## src/rtl/core_types_pkg.sv

```systemverilog
// Shared core types: writeback request bundle and sizing constants.
// Used by the writeback arbiter and its interface.
package core_types_pkg;

    localparam int WB_PIPE_COUNT = 4;
    localparam int LOG_PR_COUNT  = 6;

    typedef struct packed {
        logic                    valid;
        logic [31:0]             data;
        logic [LOG_PR_COUNT-1:0] pr;
    } wb_req_t;

    function automatic logic is_zero_pr(input logic [LOG_PR_COUNT-1:0] pr);
        return pr == '0;
    endfunction

endpackage

```

## src/rtl/wb_arbiter_if.sv

```systemverilog
// Writeback bus: per-pipe requests in, one PRF write port out.
// master = pipes + PRF side, slave = the arbiter.
interface wb_arbiter_if
    import core_types_pkg::*;
#(
    parameter int PIPES = WB_PIPE_COUNT,
    parameter int PRW   = LOG_PR_COUNT
);
    logic [PIPES-1:0]           WB_valid_by_pipe;
    logic [PIPES-1:0][31:0]     WB_data_by_pipe;
    logic [PIPES-1:0][PRW-1:0]  WB_PR_by_pipe;
    logic [PIPES-1:0]           WB_ack_by_pipe;
    logic                       PRF_WR_ready_in;
    logic                       PRF_WR_valid_out;
    logic [31:0]                PRF_WR_data_out;
    logic [PRW-1:0]             PRF_WR_PR_out;

    modport master (
        output WB_valid_by_pipe,
        output WB_data_by_pipe,
        output WB_PR_by_pipe,
        input  WB_ack_by_pipe,
        output PRF_WR_ready_in,
        input  PRF_WR_valid_out,
        input  PRF_WR_data_out,
        input  PRF_WR_PR_out
    );

    modport slave (
        input  WB_valid_by_pipe,
        input  WB_data_by_pipe,
        input  WB_PR_by_pipe,
        output WB_ack_by_pipe,
        input  PRF_WR_ready_in,
        output PRF_WR_valid_out,
        output PRF_WR_data_out,
        output PRF_WR_PR_out
    );

endinterface

```

## src/rtl/rr_arbiter.sv

```systemverilog
// Round-robin grant: first requester at or after the pointer wins,
// pointer moves past the winner; grant forced low while disabled or in reset.
module rr_arbiter #(
    parameter int REQ_COUNT = 4
) (
    input  logic                 clk,
    input  logic                 rst,
    input  logic [REQ_COUNT-1:0] req,
    input  logic                 en,
    output logic [REQ_COUNT-1:0] grant
);

    localparam int PW = (REQ_COUNT > 1) ? $clog2(REQ_COUNT) : 1;

    logic [PW-1:0] ptr;
    logic [PW-1:0] idx;
    logic [PW-1:0] win;
    logic          hit;

    // Scan requesters starting at the pointer, wrapping once.
    always_comb begin
        grant = '0;
        win   = '0;
        idx   = '0;
        hit   = 1'b0;
        for (int k = 0; k < REQ_COUNT; k++) begin
            idx = PW'((int'(ptr) + k) % REQ_COUNT);
            if (!hit && req[idx]) begin
                grant[idx] = 1'b1;
                win        = idx;
                hit        = 1'b1;
            end
        end
        if (!en || rst) begin
            grant = '0;
            hit   = 1'b0;
        end
    end

    // Pointer advances to the slot after the winner; holds otherwise.
    always_ff @(posedge clk or posedge rst) begin
        if (rst) begin
            ptr <= '0;
        end else if (hit) begin
            if (int'(win) == REQ_COUNT - 1)
                ptr <= '0;
            else
                ptr <= win + 1'b1;
        end
    end

endmodule

```

## src/rtl/wb_arbiter.sv

```systemverilog
// Writeback arbiter: funnels per-pipe results into one registered PRF write.
// Optional WB_ARB_ZERO_PR_DROP_EN: grants to PR 0 are acked but not written.
module wb_arbiter #(
    parameter int WB_PIPE_COUNT = core_types_pkg::WB_PIPE_COUNT,
    parameter int LOG_PR_COUNT  = core_types_pkg::LOG_PR_COUNT
) (
    input  logic        CLK,
    input  logic        RST,
    wb_arbiter_if.slave bus
);

    import core_types_pkg::*;

    logic                     free;
    logic [WB_PIPE_COUNT-1:0] grant;
    logic                     load;
    wb_req_t                  sel;

    logic                     out_valid;
    logic [31:0]              out_data;
    logic [LOG_PR_COUNT-1:0]  out_pr;

    // Output slot can take a new entry when empty or draining this cycle.
    assign free = !out_valid || bus.PRF_WR_ready_in;

    rr_arbiter #(
        .REQ_COUNT(WB_PIPE_COUNT)
    ) u_rr (
        .clk  (CLK),
        .rst  (RST),
        .req  (bus.WB_valid_by_pipe),
        .en   (free),
        .grant(grant)
    );

    assign bus.WB_ack_by_pipe = grant;

    // Pick the granted pipe's payload; grant is one-hot or zero.
    always_comb begin
        sel = '0;
        for (int i = 0; i < WB_PIPE_COUNT; i++) begin
            if (grant[i]) begin
                sel.valid = 1'b1;
                sel.data  = bus.WB_data_by_pipe[i];
                sel.pr    = bus.WB_PR_by_pipe[i];
            end
        end
    end

    // Decide whether the granted request actually occupies the output slot.
`ifdef WB_ARB_ZERO_PR_DROP_EN
    assign load = sel.valid && !is_zero_pr(sel.pr);
`else
    assign load = sel.valid;
`endif

    // Output register: load on grant, clear valid when idle, hold on stall.
    always_ff @(posedge CLK or posedge RST) begin
        if (RST) begin
            out_valid <= 1'b0;
            out_data  <= '0;
            out_pr    <= '0;
        end else if (free) begin
            out_valid <= load;
            if (load) begin
                out_data <= sel.data;
                out_pr   <= sel.pr;
            end
        end
    end

    assign bus.PRF_WR_valid_out = out_valid;
    assign bus.PRF_WR_data_out  = out_data;
    assign bus.PRF_WR_PR_out    = out_pr;

endmodule

```

## src/flat_wrapper.sv

```systemverilog
// flat-port wrapper written by rule: the top's interface ports become plain ports
module wb_arbiter_flat import core_types_pkg::*;
#(
    parameter int WB_PIPE_COUNT = core_types_pkg::WB_PIPE_COUNT,
    parameter int LOG_PR_COUNT  = core_types_pkg::LOG_PR_COUNT
)
  (CLK, RST, bus_WB_valid_by_pipe, bus_WB_data_by_pipe, bus_WB_PR_by_pipe, bus_WB_ack_by_pipe, bus_PRF_WR_ready_in, bus_PRF_WR_valid_out, bus_PRF_WR_data_out, bus_PRF_WR_PR_out);
  wb_arbiter_if bus_i ();
  input  logic CLK;
  input  logic RST;
  input wire logic [$bits(bus_i.WB_valid_by_pipe)-1:0] bus_WB_valid_by_pipe;
  input wire logic [$bits(bus_i.WB_data_by_pipe)-1:0] bus_WB_data_by_pipe;
  input wire logic [$bits(bus_i.WB_PR_by_pipe)-1:0] bus_WB_PR_by_pipe;
  output wire logic [$bits(bus_i.WB_ack_by_pipe)-1:0] bus_WB_ack_by_pipe;
  input wire logic [$bits(bus_i.PRF_WR_ready_in)-1:0] bus_PRF_WR_ready_in;
  output wire logic [$bits(bus_i.PRF_WR_valid_out)-1:0] bus_PRF_WR_valid_out;
  output wire logic [$bits(bus_i.PRF_WR_data_out)-1:0] bus_PRF_WR_data_out;
  output wire logic [$bits(bus_i.PRF_WR_PR_out)-1:0] bus_PRF_WR_PR_out;
  assign bus_i.WB_valid_by_pipe = bus_WB_valid_by_pipe;
  assign bus_i.WB_data_by_pipe = bus_WB_data_by_pipe;
  assign bus_i.WB_PR_by_pipe = bus_WB_PR_by_pipe;
  assign bus_WB_ack_by_pipe = bus_i.WB_ack_by_pipe;
  assign bus_i.PRF_WR_ready_in = bus_PRF_WR_ready_in;
  assign bus_PRF_WR_valid_out = bus_i.PRF_WR_valid_out;
  assign bus_PRF_WR_data_out = bus_i.PRF_WR_data_out;
  assign bus_PRF_WR_PR_out = bus_i.PRF_WR_PR_out;
  wb_arbiter #(.WB_PIPE_COUNT(WB_PIPE_COUNT), .LOG_PR_COUNT(LOG_PR_COUNT)) u_core (.CLK(CLK), .RST(RST), .bus(bus_i));
endmodule
```

## config.mk

```make
export PLATFORM = asap7
export DESIGN_NAME = wb_arbiter_flat
export DESIGN_NICKNAME = d
export VERILOG_FILES = /design/src/rtl/core_types_pkg.sv /design/src/rtl/wb_arbiter_if.sv /design/src/rtl/rr_arbiter.sv /design/src/rtl/wb_arbiter.sv /design/src/flat_wrapper.sv
export SDC_FILE = /design/constraint.sdc
export NUM_CORES = 1
export LEC_CHECK = 0
export BUFFER_PORTS_ARGS = -buffer_cell BUFx2_ASAP7_75t_R
export CORE_MARGIN = 1.2
export CORE_UTILIZATION = 51
export CORNER = BC
export CTS_CLUSTER_DIAMETER = 40
export CTS_CLUSTER_SIZE = 30
export DETAILED_ROUTE_END_ITERATION = 10
export GPL_ROUTABILITY_DRIVEN = 1
export GPL_TIMING_DRIVEN = 0
export PLACE_DENSITY = 0.9
export SYNTH_ARGS = -nofsm -noshare
export SYNTH_HDL_FRONTEND = slang
export SYNTH_SLANG_ARGS = --single-unit
```

## constraint.sdc

```tcl
# times in ps, capacitances in fF
create_clock -name CLK -period 530 [get_ports CLK]
set_input_delay 106 -clock CLK [delete_from_list [all_inputs] [get_ports CLK]]
set_output_delay 106 -clock CLK [all_outputs]
set_load 2 [all_outputs]
```

# After elaboration in Yosys (flattened, before gate mapping)
# Cells that the tools add are included.
dict set report word_totals {
  inputBits 159
  latch_bits 0
  ramBits 0
  n_memories 0
  rom_bits 0
  ff_bits 41
}
dict set report op_classes {
  mux 35
  add_sub_neg 4
  n_shift 0
  n_eq_ne 1
  div_mod_pow 0
  order_cmp 8
  bitwise 3
  reduce_logical 15
  n_mul 0
}
# op count
set op_table {}
lappend op_table {{$mux W39} 4}
lappend op_table {{$mux W4} 5}
lappend op_table {{$mux W1} 13}
lappend op_table {{$lt A2 B3 Y1 const B} 4}
lappend op_table {{$or A4 B4 Y4} 3}
lappend op_table {{$mux W2} 5}
lappend op_table {{$bmux W1 S2} 4}
lappend op_table {{$demux W1 S2} 4}
lappend op_table {{$ge A2 B1 Y1 const B} 4}
lappend op_table {{$logic_and A1 B1 Y1} 7}
lappend op_table {{$logic_not A1 Y1} 5}
lappend op_table {{$add A2 B1 Y2 const B} 2}
lappend op_table {{$add A2 B2 Y2 const B} 2}
lappend op_table {{$eq A2 B1 Y1 const B} 1}
lappend op_table {{$logic_or A1 B1 Y1} 2}
lappend op_table {{$reduce_and A2 Y1} 1}

# Longest topological paths before layout
# Gate-level depths: netlist of the first run.
dict set report depth {
  ltp_word 18
  ltp_mapped 8
  ltp_nobuf 6
}

# Hierarchy
# A second synthesis of the first run with hierarchy kept.
dict set report unflattened {
  hier_cells 390
  area_unflattened_um2 49.980
}
# mod instances area_per_inst_um2 cells_per_inst seq_area_each_um2
set modules_own_cells {}
lappend modules_own_cells {wb_arbiter 1 45.271 350 14.784}
lappend modules_own_cells {rr_arbiter 1 4.709 40 0.758}

# Worst setup path after synthesis of the first run
# Ideal clock, no wire load.
dict set report synth_path {
  path_type {input -> output}
  start {in RST}
  end {out bus_WB_ack_by_pipe[2]}
  cell_stages 5
  slack_ps 127.9
  arrival_ps 296.1
  path_buffers 2
  path_cell_list {INVx1 > OA21x2 > BUFx2 > BUFx2 > AND3x1}
}
dict set report synth_between {
  elab_chain_cells 2
}
# item line_no
set synth_rtl {}
lappend synth_rtl {{start: declaration} flat_wrapper.sv:10} ;# input logic RST;
lappend synth_rtl {{$logic_or A1 B1 Y1} rr_arbiter.sv:34} ;# if (!en || rst) begin
lappend synth_rtl {{$mux W4} rr_arbiter.sv:34}
lappend synth_rtl {{end: declaration} flat_wrapper.sv:14} ;# output wire logic [$bits(bus_i.WB_ack_by_pipe)-1:0] bus_WB_ack_by_pipe;
# Every way passes these cells.

# Worst setup path after layout of the first run
dict set report layout_path {
  start {in RST}
  end {out bus_WB_ack_by_pipe[1]}
}
# The elaborated chain is that of the path after synthesis.

==> reports/metrics.yaml, run 1 <==
syn_area_um2: 46.5
cts_hold_buf: 0
die_h_um: 11.9
vias: 4524
final_cells: 692
numCtsBuffers: 5
tritoncts: "done"
crit_path_end_kind: "primary output"
power_frac_seq: 0.291
worstMarginPinSlew_ps: 269
cts_setup_buffers: 0
wire_per_inst_um: 1.97
path_clk_slew_ps: 26
clockPowerShare: 0.104
synth-seq-area-share: 0.335
grt_pass1_vias: 4602
fmax_mhz: 2130
dp_slack_ps: 65.4
p_comb_frac: 0.604
grt_pass1_wl_um: 2070
synthCells: 377
viasPerCell: 6.54
critPathKind: "in -> out"
rsz0062_at_grt: "no"
dp_cells: 685
power_switching_w: 0.000207
yosysWarnings: 1
r2r_setup_slack_ps: 281
antenna_cells: 0
overflow: 0
outcome: "complete, no violations"
first_pass_iters: 4
fin_skew_ps: 3.81
fp.coreArea_um2: 86.8
std_cell_rows: 34
cts_buffer_depth: 2
final_nets: 783
setup_ws_ps: 59.6
drc: 0
post_cts_resized: 0
dieArea_um2: 143
synth_flop_cell: "DFFASRHQNx1"
p_per_area_nw_per_um2: 8740
io_pins: 202
cts-root-buf: "BUFx2"
async_flop_share: 1.00
finalHoldViolations: 0
gp_congestion: 0.574
start_util: 0.535
p_leak_nw: 34.7
ys_seq_elements: 41
synth_common_cells: "80 x AND2x2, 80 x OA21x2, 44 x INVx1"
portBuffers: 200
area_delta_synth_final_pct: 40.7
post-synth-top-area-cell: "DFFASRHQNx1"
syn_area_per_cell_um2: 0.123
r2r_end: "u_core.bus.PRF_WR_data_out[16]"
hold_class: "reg -> reg"
path_max_fanout: 42
synth_cell_types: 20
drive_gt1_frac: 0.647
max-slew-margin-rel: 0.160
slew_viol_final: 0
min_path_cells: 1
htreeDepth: 2
cp_data_required_time_ps: 424
switching_share: 0.363
internal_power_w: 0.000364
holdPathEnd: "u_core.bus.PRF_WR_valid_out"
fin_crit_sh: 0.888
drt_wl_total_um: 1370
start_kind: "input port"
drt_iter0_drc: 139
grt_max_degree: 43
period_needed_ps: 470
worstHoldStart: "u_core.bus.PRF_WR_valid_out"
track_usage: 0.114
drv_cap: 0
synth_area_leaders: "DFFASRHQNx1 33%, OA21x2 18%, AND2x2 15%"
hpwl_um: 1120
arrival_ps: 364
antenna_left: 0
yosysTopAreaCellShare: 0.335
fin_setup_tns_ps: 0
ir_drop_v: 0.00279
clock_latency_ps: 39
clock-sinks: 41
crit_start: "RST"
reg2reg_from: "u_core.u_rr.ptr[1]"
setup_viol: 0
fp.dieW_um: 11.9
reg2regPathDepth: 8
==> power by group through the flow <==
| stage | Clock (W) | Combinational (W) | Sequential [W] |
|---|---|---|---|
| floorplan | 0 | 0.000258 | 0.000168 |
| CTS | 0.0000600 | 0.000347 | 0.000167 |
| global placement | 0 | 0.000342 | 0.000169 |
| global route | 0.0000634 | 0.000361 | 0.000168 |
| finish | 0.0000595 | 0.000345 | 0.000167 |
| detailed placement | 0 | 0.000346 | 0.000170 |
==> critical path: stages <==
cell and delay, ps:
BUFx2 11, INVx1 105, OA21x2 34, BUFx2 23, AND3x2 27, BUFx2 23
BUFx2 19
==> kinds of logic after synthesis <==
kind of cell,after synthesis,share of synthesized area
simple gates,87,0.164
compound gates,169,0.400
other cells,1,0.000942
xor+xnor,1,0.00345
flops,41,0.335
buf+inv,78,0.0967
==> worst max-delay path by stage <==
stage	to	slack, ps	depth (start not counted)
floorplan	bus_WB_ack_by_pipe[2]	128	5
global placement	bus_WB_ack_by_pipe[1]	68	7
finish	bus_WB_ack_by_pipe[1]	60	7
CTS	bus_WB_ack_by_pipe[1]	66	7
detailed placement	bus_WB_ack_by_pipe[1]	65	7
global route	bus_WB_ack_by_pipe[1]	49	7
==> layer usage <==
| metal | wire length, um | track usage | share of wire |
|---|---|---|---|
| M3 | 612 | 0.224 | 0.45 |
| M6 | 0 | 0 | 0 |
| M7 | 0 | 0 | 0 |
| M4 | 195 | 0.0527 | 0.14 |
| M2 | 409 | 0.219 | 0.30 |
| M5 | 147 | 0.0689 | 0.11 |
==> sequential cells by signal, indices dropped and copies added, names as in the netlist <==
name / cells
u_core.bus.PRF_WR_PR_out: 6
u_core.u_rr.ptr: 2
u_core.bus.PRF_WR_data_out: 32
u_core.bus.PRF_WR_valid_out: 1
==> cell type report <==
class	count	area, um2
Sequential cell	41	15.5
Multi-Input combinational cell	257	26.4
Clock buffer	7	0.612
Tap cell	68	1.98
Buffer	34	2.57
Inverter	44	1.92
Timing Repair Buffer	200	14.6
Tie cell	41	1.79
Fill cell	498	21.4
==> per-stage QoR <==
step,util,cell area [um2],total power [W],hold slack [ps]
6_report,0.754,65.4,0.000572,42.2
5_1_grt,0.754,65.4,0.000593,44.0
4_1_cts,0.754,65.4,0.000573,42.3
3_5_place_dp,0.747,64.8,0.000516,42.0
3_3_place_gp,0.747,64.8,0.000511,40.8
2_1_floorplan,-,48.2,0.000426,39.1
==> cells in the final DEF, fill, tap and decap left out, types with 2 or more instances in the layout <==
master | Yosys | layout
OA21x2 | 80 | 80
BUFx3 | 3 | 3
AND2x2 | 80 | 80
AO21x1 | 42 | 42
BUFx2 | 30 | 236
AND3x1 | 3 | 3
AO221x1 | 39 | 39
NAND2x1 | 2 | 2
TIEHIx1 | 1 | 41
OAI21x1 | 4 | 4
DFFASRHQNx1 | 41 | 41
INVx1 | 44 | 44
No activity file was read; power rests on OpenSTA's default activity.
==> inputs of run 2 (changes only) <==
--- a/config.mk
+++ b/config.mk
@@ -5,16 +5,17 @@
 export SDC_FILE = /design/constraint.sdc
 export NUM_CORES = 1
 export LEC_CHECK = 0
+export ABC_AREA = 1
 export BUFFER_PORTS_ARGS = -buffer_cell BUFx2_ASAP7_75t_R
 export CORE_MARGIN = 1.2
-export CORE_UTILIZATION = 51
+export CORE_UTILIZATION = 55
 export CORNER = BC
 export CTS_CLUSTER_DIAMETER = 40
 export CTS_CLUSTER_SIZE = 30
 export DETAILED_ROUTE_END_ITERATION = 10
 export GPL_ROUTABILITY_DRIVEN = 1
 export GPL_TIMING_DRIVEN = 0
-export PLACE_DENSITY = 0.9
+export PLACE_DENSITY = 0.88
 export SYNTH_ARGS = -nofsm -noshare
 export SYNTH_HDL_FRONTEND = slang
 export SYNTH_SLANG_ARGS = --single-unit
==> run 2 against run 1 <==
  * Sequential power rose by 39%
  * Critical path depth rose by 4
  * Worst hold slack improved by 5.3 ps
  * Largest cell class unchanged
  * Area after synthesis rose by 59%
  * Register-to-register slack got worse by 30 ps
  * Largest power group unchanged
==> reports/metrics.yaml, run 2 <==
outcome: "complete, no violations"
start_kind: "input port"
finalHoldViolations: 0
start_util: 0.566
final_cell_mix: "221 x BUFx2, 205 x INVx1, 130 x NOR2x1, 118 x NOR3x1, 50 x OAI21x1"
ir_drop_v: 0.00550
drv_cap: 0
drt_iter0_drc: 55
viasPerCell: 5.91
fmax_mhz: 2290
cts_setup_buffers: 0
stdcell_area_um2: 93.8
synth_flop_cell: "DFFASRHQNx1"
syn_area_per_cell_um2: 0.110
synth_cell_types: 22
wire_per_inst_um: 1.75
dp_cells: 995
slew_viol_final: 0
synth_area_leaders: "NOR3x1 26%, DFFASRHQNx1 21%, NOR2x1 15%"
hpwl_um: 1450
cts-root-buf: "BUFx4"
final_nets: 1079
layout_commonest_cell: "BUFx2"
min_path_cells: 3
first_pass_iters: 2
post-synth-top-area-cell: "NOR3x1"
hold_class: "reg -> reg"
dpl_cell_area_um2: 92.7
critPathKind: "in -> out"
drive_gt1_frac: 0.289
area_delta_synth_final_pct: 27.1
dp_slack_ps: 46.5
period_needed_ps: 436
die_h_um: 14.0
path_clk_slew_ps: 17
drt_wl_total_um: 1750
crit_path_end_kind: "primary output"
final_cells: 1004
reg2regPathDepth: 14
grt_pass1_vias: 5738
ys_seq_elements: 41
synth-seq-area-share: 0.211
synthCells: 670
grt_max_degree: 43
overflow: 0
cp_data_required_time_ps: 424
io_pins: 202
dieArea_um2: 196
vias: 5934
yosysMostFrequentCell: "INVx1"
portBuffers: 201
async_flop_share: 1.00
fin_crit_sh: 0.823
tritoncts: "done"
max-slew-margin-rel: 0.728
yosysTopAreaCellShare: 0.256
fp.dieW_um: 14.0
post_cts_resized: 0
fin_setup_tns_ps: 0
gp_congestion: 0.555
largest_reg_flops: 32
synth_common_cells: "205 x INVx1, 130 x NOR2x1, 118 x NOR3x1"
drc: 0
syn_area_um2: 73.8
cts_hold_buf: 0
track_usage: 0.110
cts_buffer_depth: 2
nFillCells: 693
antenna_cells: 0
p_leak_nw: 42.7
fin_skew_ps: 2.29
fp.coreArea_um2: 130
std_cell_rows: 42
rsz0062_at_grt: "no"
clock_latency_ps: 42
grt_pass1_wl_um: 2740
setup_viol: 0
numCtsBuffers: 5
yosysWarnings: 1
clock-sinks: 41
finalPower_w: 0.00153
arrival_ps: 330
p_per_area_nw_per_um2: 16300
worstMarginPinSlew_ps: 87.0
htreeDepth: 2
path_max_fanout: 19
setup_ws_ps: 94.0
antenna_left: 0
## run 2: cell count changes after synthesis, moves of 45 or more
cell,before,now
OA21x2,80,1
AND2x2,80,4
NOR3x1,0,118
AOI21x1,0,45
INVx1,44,205
OAI21x1,4,50
NOR2x1,0,130
## run 2: path summary, 6_finish.rpt
kind / start / to / slack, ps
setup / recovery: RST / bus_WB_ack_by_pipe[3] / 94
hold / removal: u_core.bus.PRF_WR_data_out[20] / u_core.bus.PRF_WR_data_out[20] / 47
setup reg to reg: u_core.u_rr.ptr[0] / u_core.bus.PRF_WR_data_out[31] / 252
hold reg to reg: u_core.bus.PRF_WR_data_out[20] / u_core.bus.PRF_WR_data_out[20] / 47
max in group asynchronous: RST / u_core.bus.PRF_WR_data_out[5] / 378
min in group asynchronous: RST / u_core.bus.PRF_WR_PR_out[5] / 81
## run 2: layout make-up
| class | count | area [um2] | share of cell area |
|---|---|---|---|
| tap | 84 | 2.45 | 0.0261 |
| multi-input combinational | 380 | 45.1 | 0.481 |
| buffer | 41 | 3.95 | 0.0421 |
| timing repair buffer | 203 | 15.1 | 0.161 |
| sequential | 41 | 15.5 | 0.166 |
| tie | 41 | 1.79 | 0.0191 |
| inverter | 207 | 9.14 | 0.0974 |
| clock buffer | 7 | 0.758 | 0.00808 |
## run 2: per-stage QoR
stage / utilization / hold slack (ps)
after floorplan: - / 51.7
after global placement: 0.710 / 47.3
after CTS: 0.716 / 47.9
after global routing: 0.719 / 49.3
final: 0.719 / 47.5
after detailed placement: 0.710 / 47.4
## run 2: power by group
group | internal (W) | switching (W) | total, W | leakage, nW
Sequential | 0.000214 | 0.0000178 | 0.000232 | 4.88
Combinational | 0.000400 | 0.000827 | 0.00123 | 37.3
Clock | 0.0000335 | 0.0000372 | 0.0000707 | 0.576
Total | 0.000648 | 0.000882 | 0.00153 | 42.7
## run 2: worst max-delay path, stage by stage
cell and delay (ps):
BUFx2 11, INVx1 37, BUFx6f 29, BUFx12f 17
OA21x2 24, OAI21x1 10, BUFx3 19, BUFx12f 18
BUFx6f 18, NOR2x1 10, BUFx2 17
## run 2: kinds of logic after synthesis
logic type / share of synthesized area
compound gates: 0.155
xor+xnor: 0.00652
buf+inv: 0.177
flops: 0.211
other cells: 0.000593
simple gates: 0.450
## run 2: per-layer routing
metal | vias to the layer above | share of wire | wire, um | global-route usage
M7 | - | 0 | 0 | 0
M1 | 2436 | - | - | -
M6 | 0 | 0 | 0 | 0
M5 | 0 | 0.096 | 168 | 0.0593
M3 | 405 | 0.45 | 795 | 0.216
M2 | 2946 | 0.34 | 603 | 0.236
M4 | 147 | 0.11 | 186 | 0.0264
==> inputs of run 3 (changes only) <==
--- a/config.mk
+++ b/config.mk
@@ -8,14 +8,14 @@
 export ABC_AREA = 1
 export BUFFER_PORTS_ARGS = -buffer_cell BUFx2_ASAP7_75t_R
 export CORE_MARGIN = 1.2
-export CORE_UTILIZATION = 55
+export CORE_UTILIZATION = 53
 export CORNER = BC
 export CTS_CLUSTER_DIAMETER = 40
 export CTS_CLUSTER_SIZE = 30
 export DETAILED_ROUTE_END_ITERATION = 10
 export GPL_ROUTABILITY_DRIVEN = 1
 export GPL_TIMING_DRIVEN = 0
-export PLACE_DENSITY = 0.88
+export PLACE_DENSITY = 0.85
 export SYNTH_ARGS = -nofsm -noshare
 export SYNTH_HDL_FRONTEND = slang
 export SYNTH_SLANG_ARGS = --single-unit
==> constraint.sdc (replaced) <==
# times in ps, capacitances in fF
create_clock -name CLK -period 460 [get_ports CLK]
set_input_delay 92 -clock CLK [delete_from_list [all_inputs] [get_ports CLK]]
set_output_delay 92 -clock CLK [all_outputs]
set_load 2 [all_outputs]
==> run 3 against run 2 <==
  * Clock-buffer cell count unchanged
  * First-iteration DRC count increased by 44%
  * Critical path depth increased by 2
  * Via count decreased by 1.2%
  * Die area increased by 3.1%
  * Clock skew decreased by 0.13 ps
  * Critical path type is now reg -> out
  * Critical endpoint is now bus_WB_ack_by_pipe[0]
  * Largest cell class unchanged
==> reports/metrics.yaml, run 3 (same netlist as run 2, synthesis figures left out) <==
setup_viol: 0
cts-root-buf: "BUFx4"
fin_skew_ps: 2.16
max-slew-margin-rel: 0.682
cp_cell_sequence: "BUFx6f, BUFx12f, NAND2x2, OAI21x1, NAND2x1, AND2x2, NOR3x1, NOR3x1, BUFx3, BUFx3, INVx1, AND2x2, BUFx2"
final_cell_mix: "221 x BUFx2, 205 x INVx1, 130 x NOR2x1, 118 x NOR3x1, 50 x OAI21x1"
wl_m3_um: 750
cts_setup_buffers: 0
numCtsBuffers: 5
wire_per_inst_um: 1.73
io_pins: 202
wl_m4_um: 207
drc: 0
final_util: 0.690
arrival_ps: 311
grt_pass1_vias: 5616
nFillCells: 778
period_needed_ps: 403
hold_class: "reg -> reg"
ir_drop_v: 0.00538
track_usage: 0.104
vias: 5864
final_nets: 1079
path_max_fanout: 10
cp_data_required_time_ps: 368
slew_viol_final: 0
fp.dieW_um: 14.2
p_per_area_nw_per_um2: 18800
die_h_um: 14.2
layout_commonest_cell: "BUFx2"
p_leak_nw: 42.7
crit_slowest_cell: "DFFASRHQNx1"
first_pass_iters: 3
hpwl_um: 1430
crit_path_end_kind: "primary output"
antenna_left: 0
finalPower_w: 0.00176
max_stage_delay_ps: 44
fin_crit_sh: 0.876
dieArea_um2: 202
fmax_mhz: 2480
fp.coreArea_um2: 136
critPathKind: "reg -> out"
overflow: 0
std_cell_rows: 43
htreeDepth: 2
gp_congestion: 0.554
start_kind: "flop"
post_cts_resized: 0
largest_reg_flops: 32
drive_gt1_frac: 0.289
grt_max_degree: 43
worstHoldStart: "u_core.bus.PRF_WR_data_out[30]"
drt_iter0_drc: 79
reg2reg_from: "u_core.u_rr.ptr[0]"
grt_pass1_wl_um: 2630
portBuffers: 201
clock_latency_ps: 42
antenna_cells: 0
clock-sinks: 41
cts_hold_buf: 0
viasPerCell: 5.83
finalHoldViolations: 0
start_util: 0.543
path_clk_slew_ps: 18
crit_start: "u_core.u_rr.ptr[0]"
fin_setup_tns_ps: 0
worstMarginPinSlew_ps: 102
area_delta_synth_final_pct: 27.2
outcome: "complete, no violations"
drt_wl_total_um: 1740
drv_cap: 0
rsz0062_at_grt: "no"
tritoncts: "done"
wl_m2_um: 602
cts_buffer_depth: 2
==> run 3: worst paths after layout <==
path / endpoint / slack, ps / cells past startpoint
setup reg to reg: u_core.bus.PRF_WR_data_out[6] / 184 / 14
setup / recovery: bus_WB_ack_by_pipe[0] / 57 / 13
hold reg to reg: u_core.bus.PRF_WR_data_out[30] / 48 / 3
max in group asynchronous: u_core.bus.PRF_WR_PR_out[1] / 336 / 3
min in group asynchronous: u_core.bus.PRF_WR_data_out[16] / 68 / 2
hold / removal: u_core.bus.PRF_WR_data_out[30] / 48 / 3
==> run 3: worst max-delay path, delay by kind of cell, from the launching register on <==
family	cells	cell delay, ps
buffers and inverters	6	113
and+or+nand+nor	6	91
DFF	1	44
AOI/OAI and AO/OA	1	14
==> run 3: routing by layer <==
metal  global-route usage  share of wire
M6                      0         0.0012
M2                  0.227           0.35
M7                      0              0
M3                  0.195           0.43
M5                 0.0576           0.10
M4                 0.0331           0.12
==> run 3: final cells by class <==
type | instances | area, um2 | area share
inverters | 207 | 9.14 | 0.0974
tie cells | 41 | 1.79 | 0.0191
flip-flops and latches | 41 | 15.5 | 0.166
well taps | 86 | 2.51 | 0.0267
multi-input cells | 380 | 45.1 | 0.481
plain buffers | 41 | 3.95 | 0.0421
repair buffers | 203 | 15.1 | 0.160
clock buffers | 7 | 0.758 | 0.00807
==> run 3: where the power goes <==
group | total [W] | switching (W) | internal (W)
clock network | 0.0000834 | 0.0000447 | 0.0000387
logic | 0.00141 | 0.000949 | 0.000461
registers | 0.000267 | 0.0000208 | 0.000246
total | 0.00176 | 0.00101 | 0.000746
==> run 3: stage by stage <==
stage	instance area [um2]	cells	worst slack, ps	hold WS [ps]
after floorplan	75.6	710	72.5	51.7
after global routing	93.9	1006	46.8	49.3
final	93.9	1006	57.2	47.7
after global placement	92.7	997	5.58	47.4
after CTS	93.5	1004	3.21	48.0
after detailed placement	92.7	997	4.40	47.5
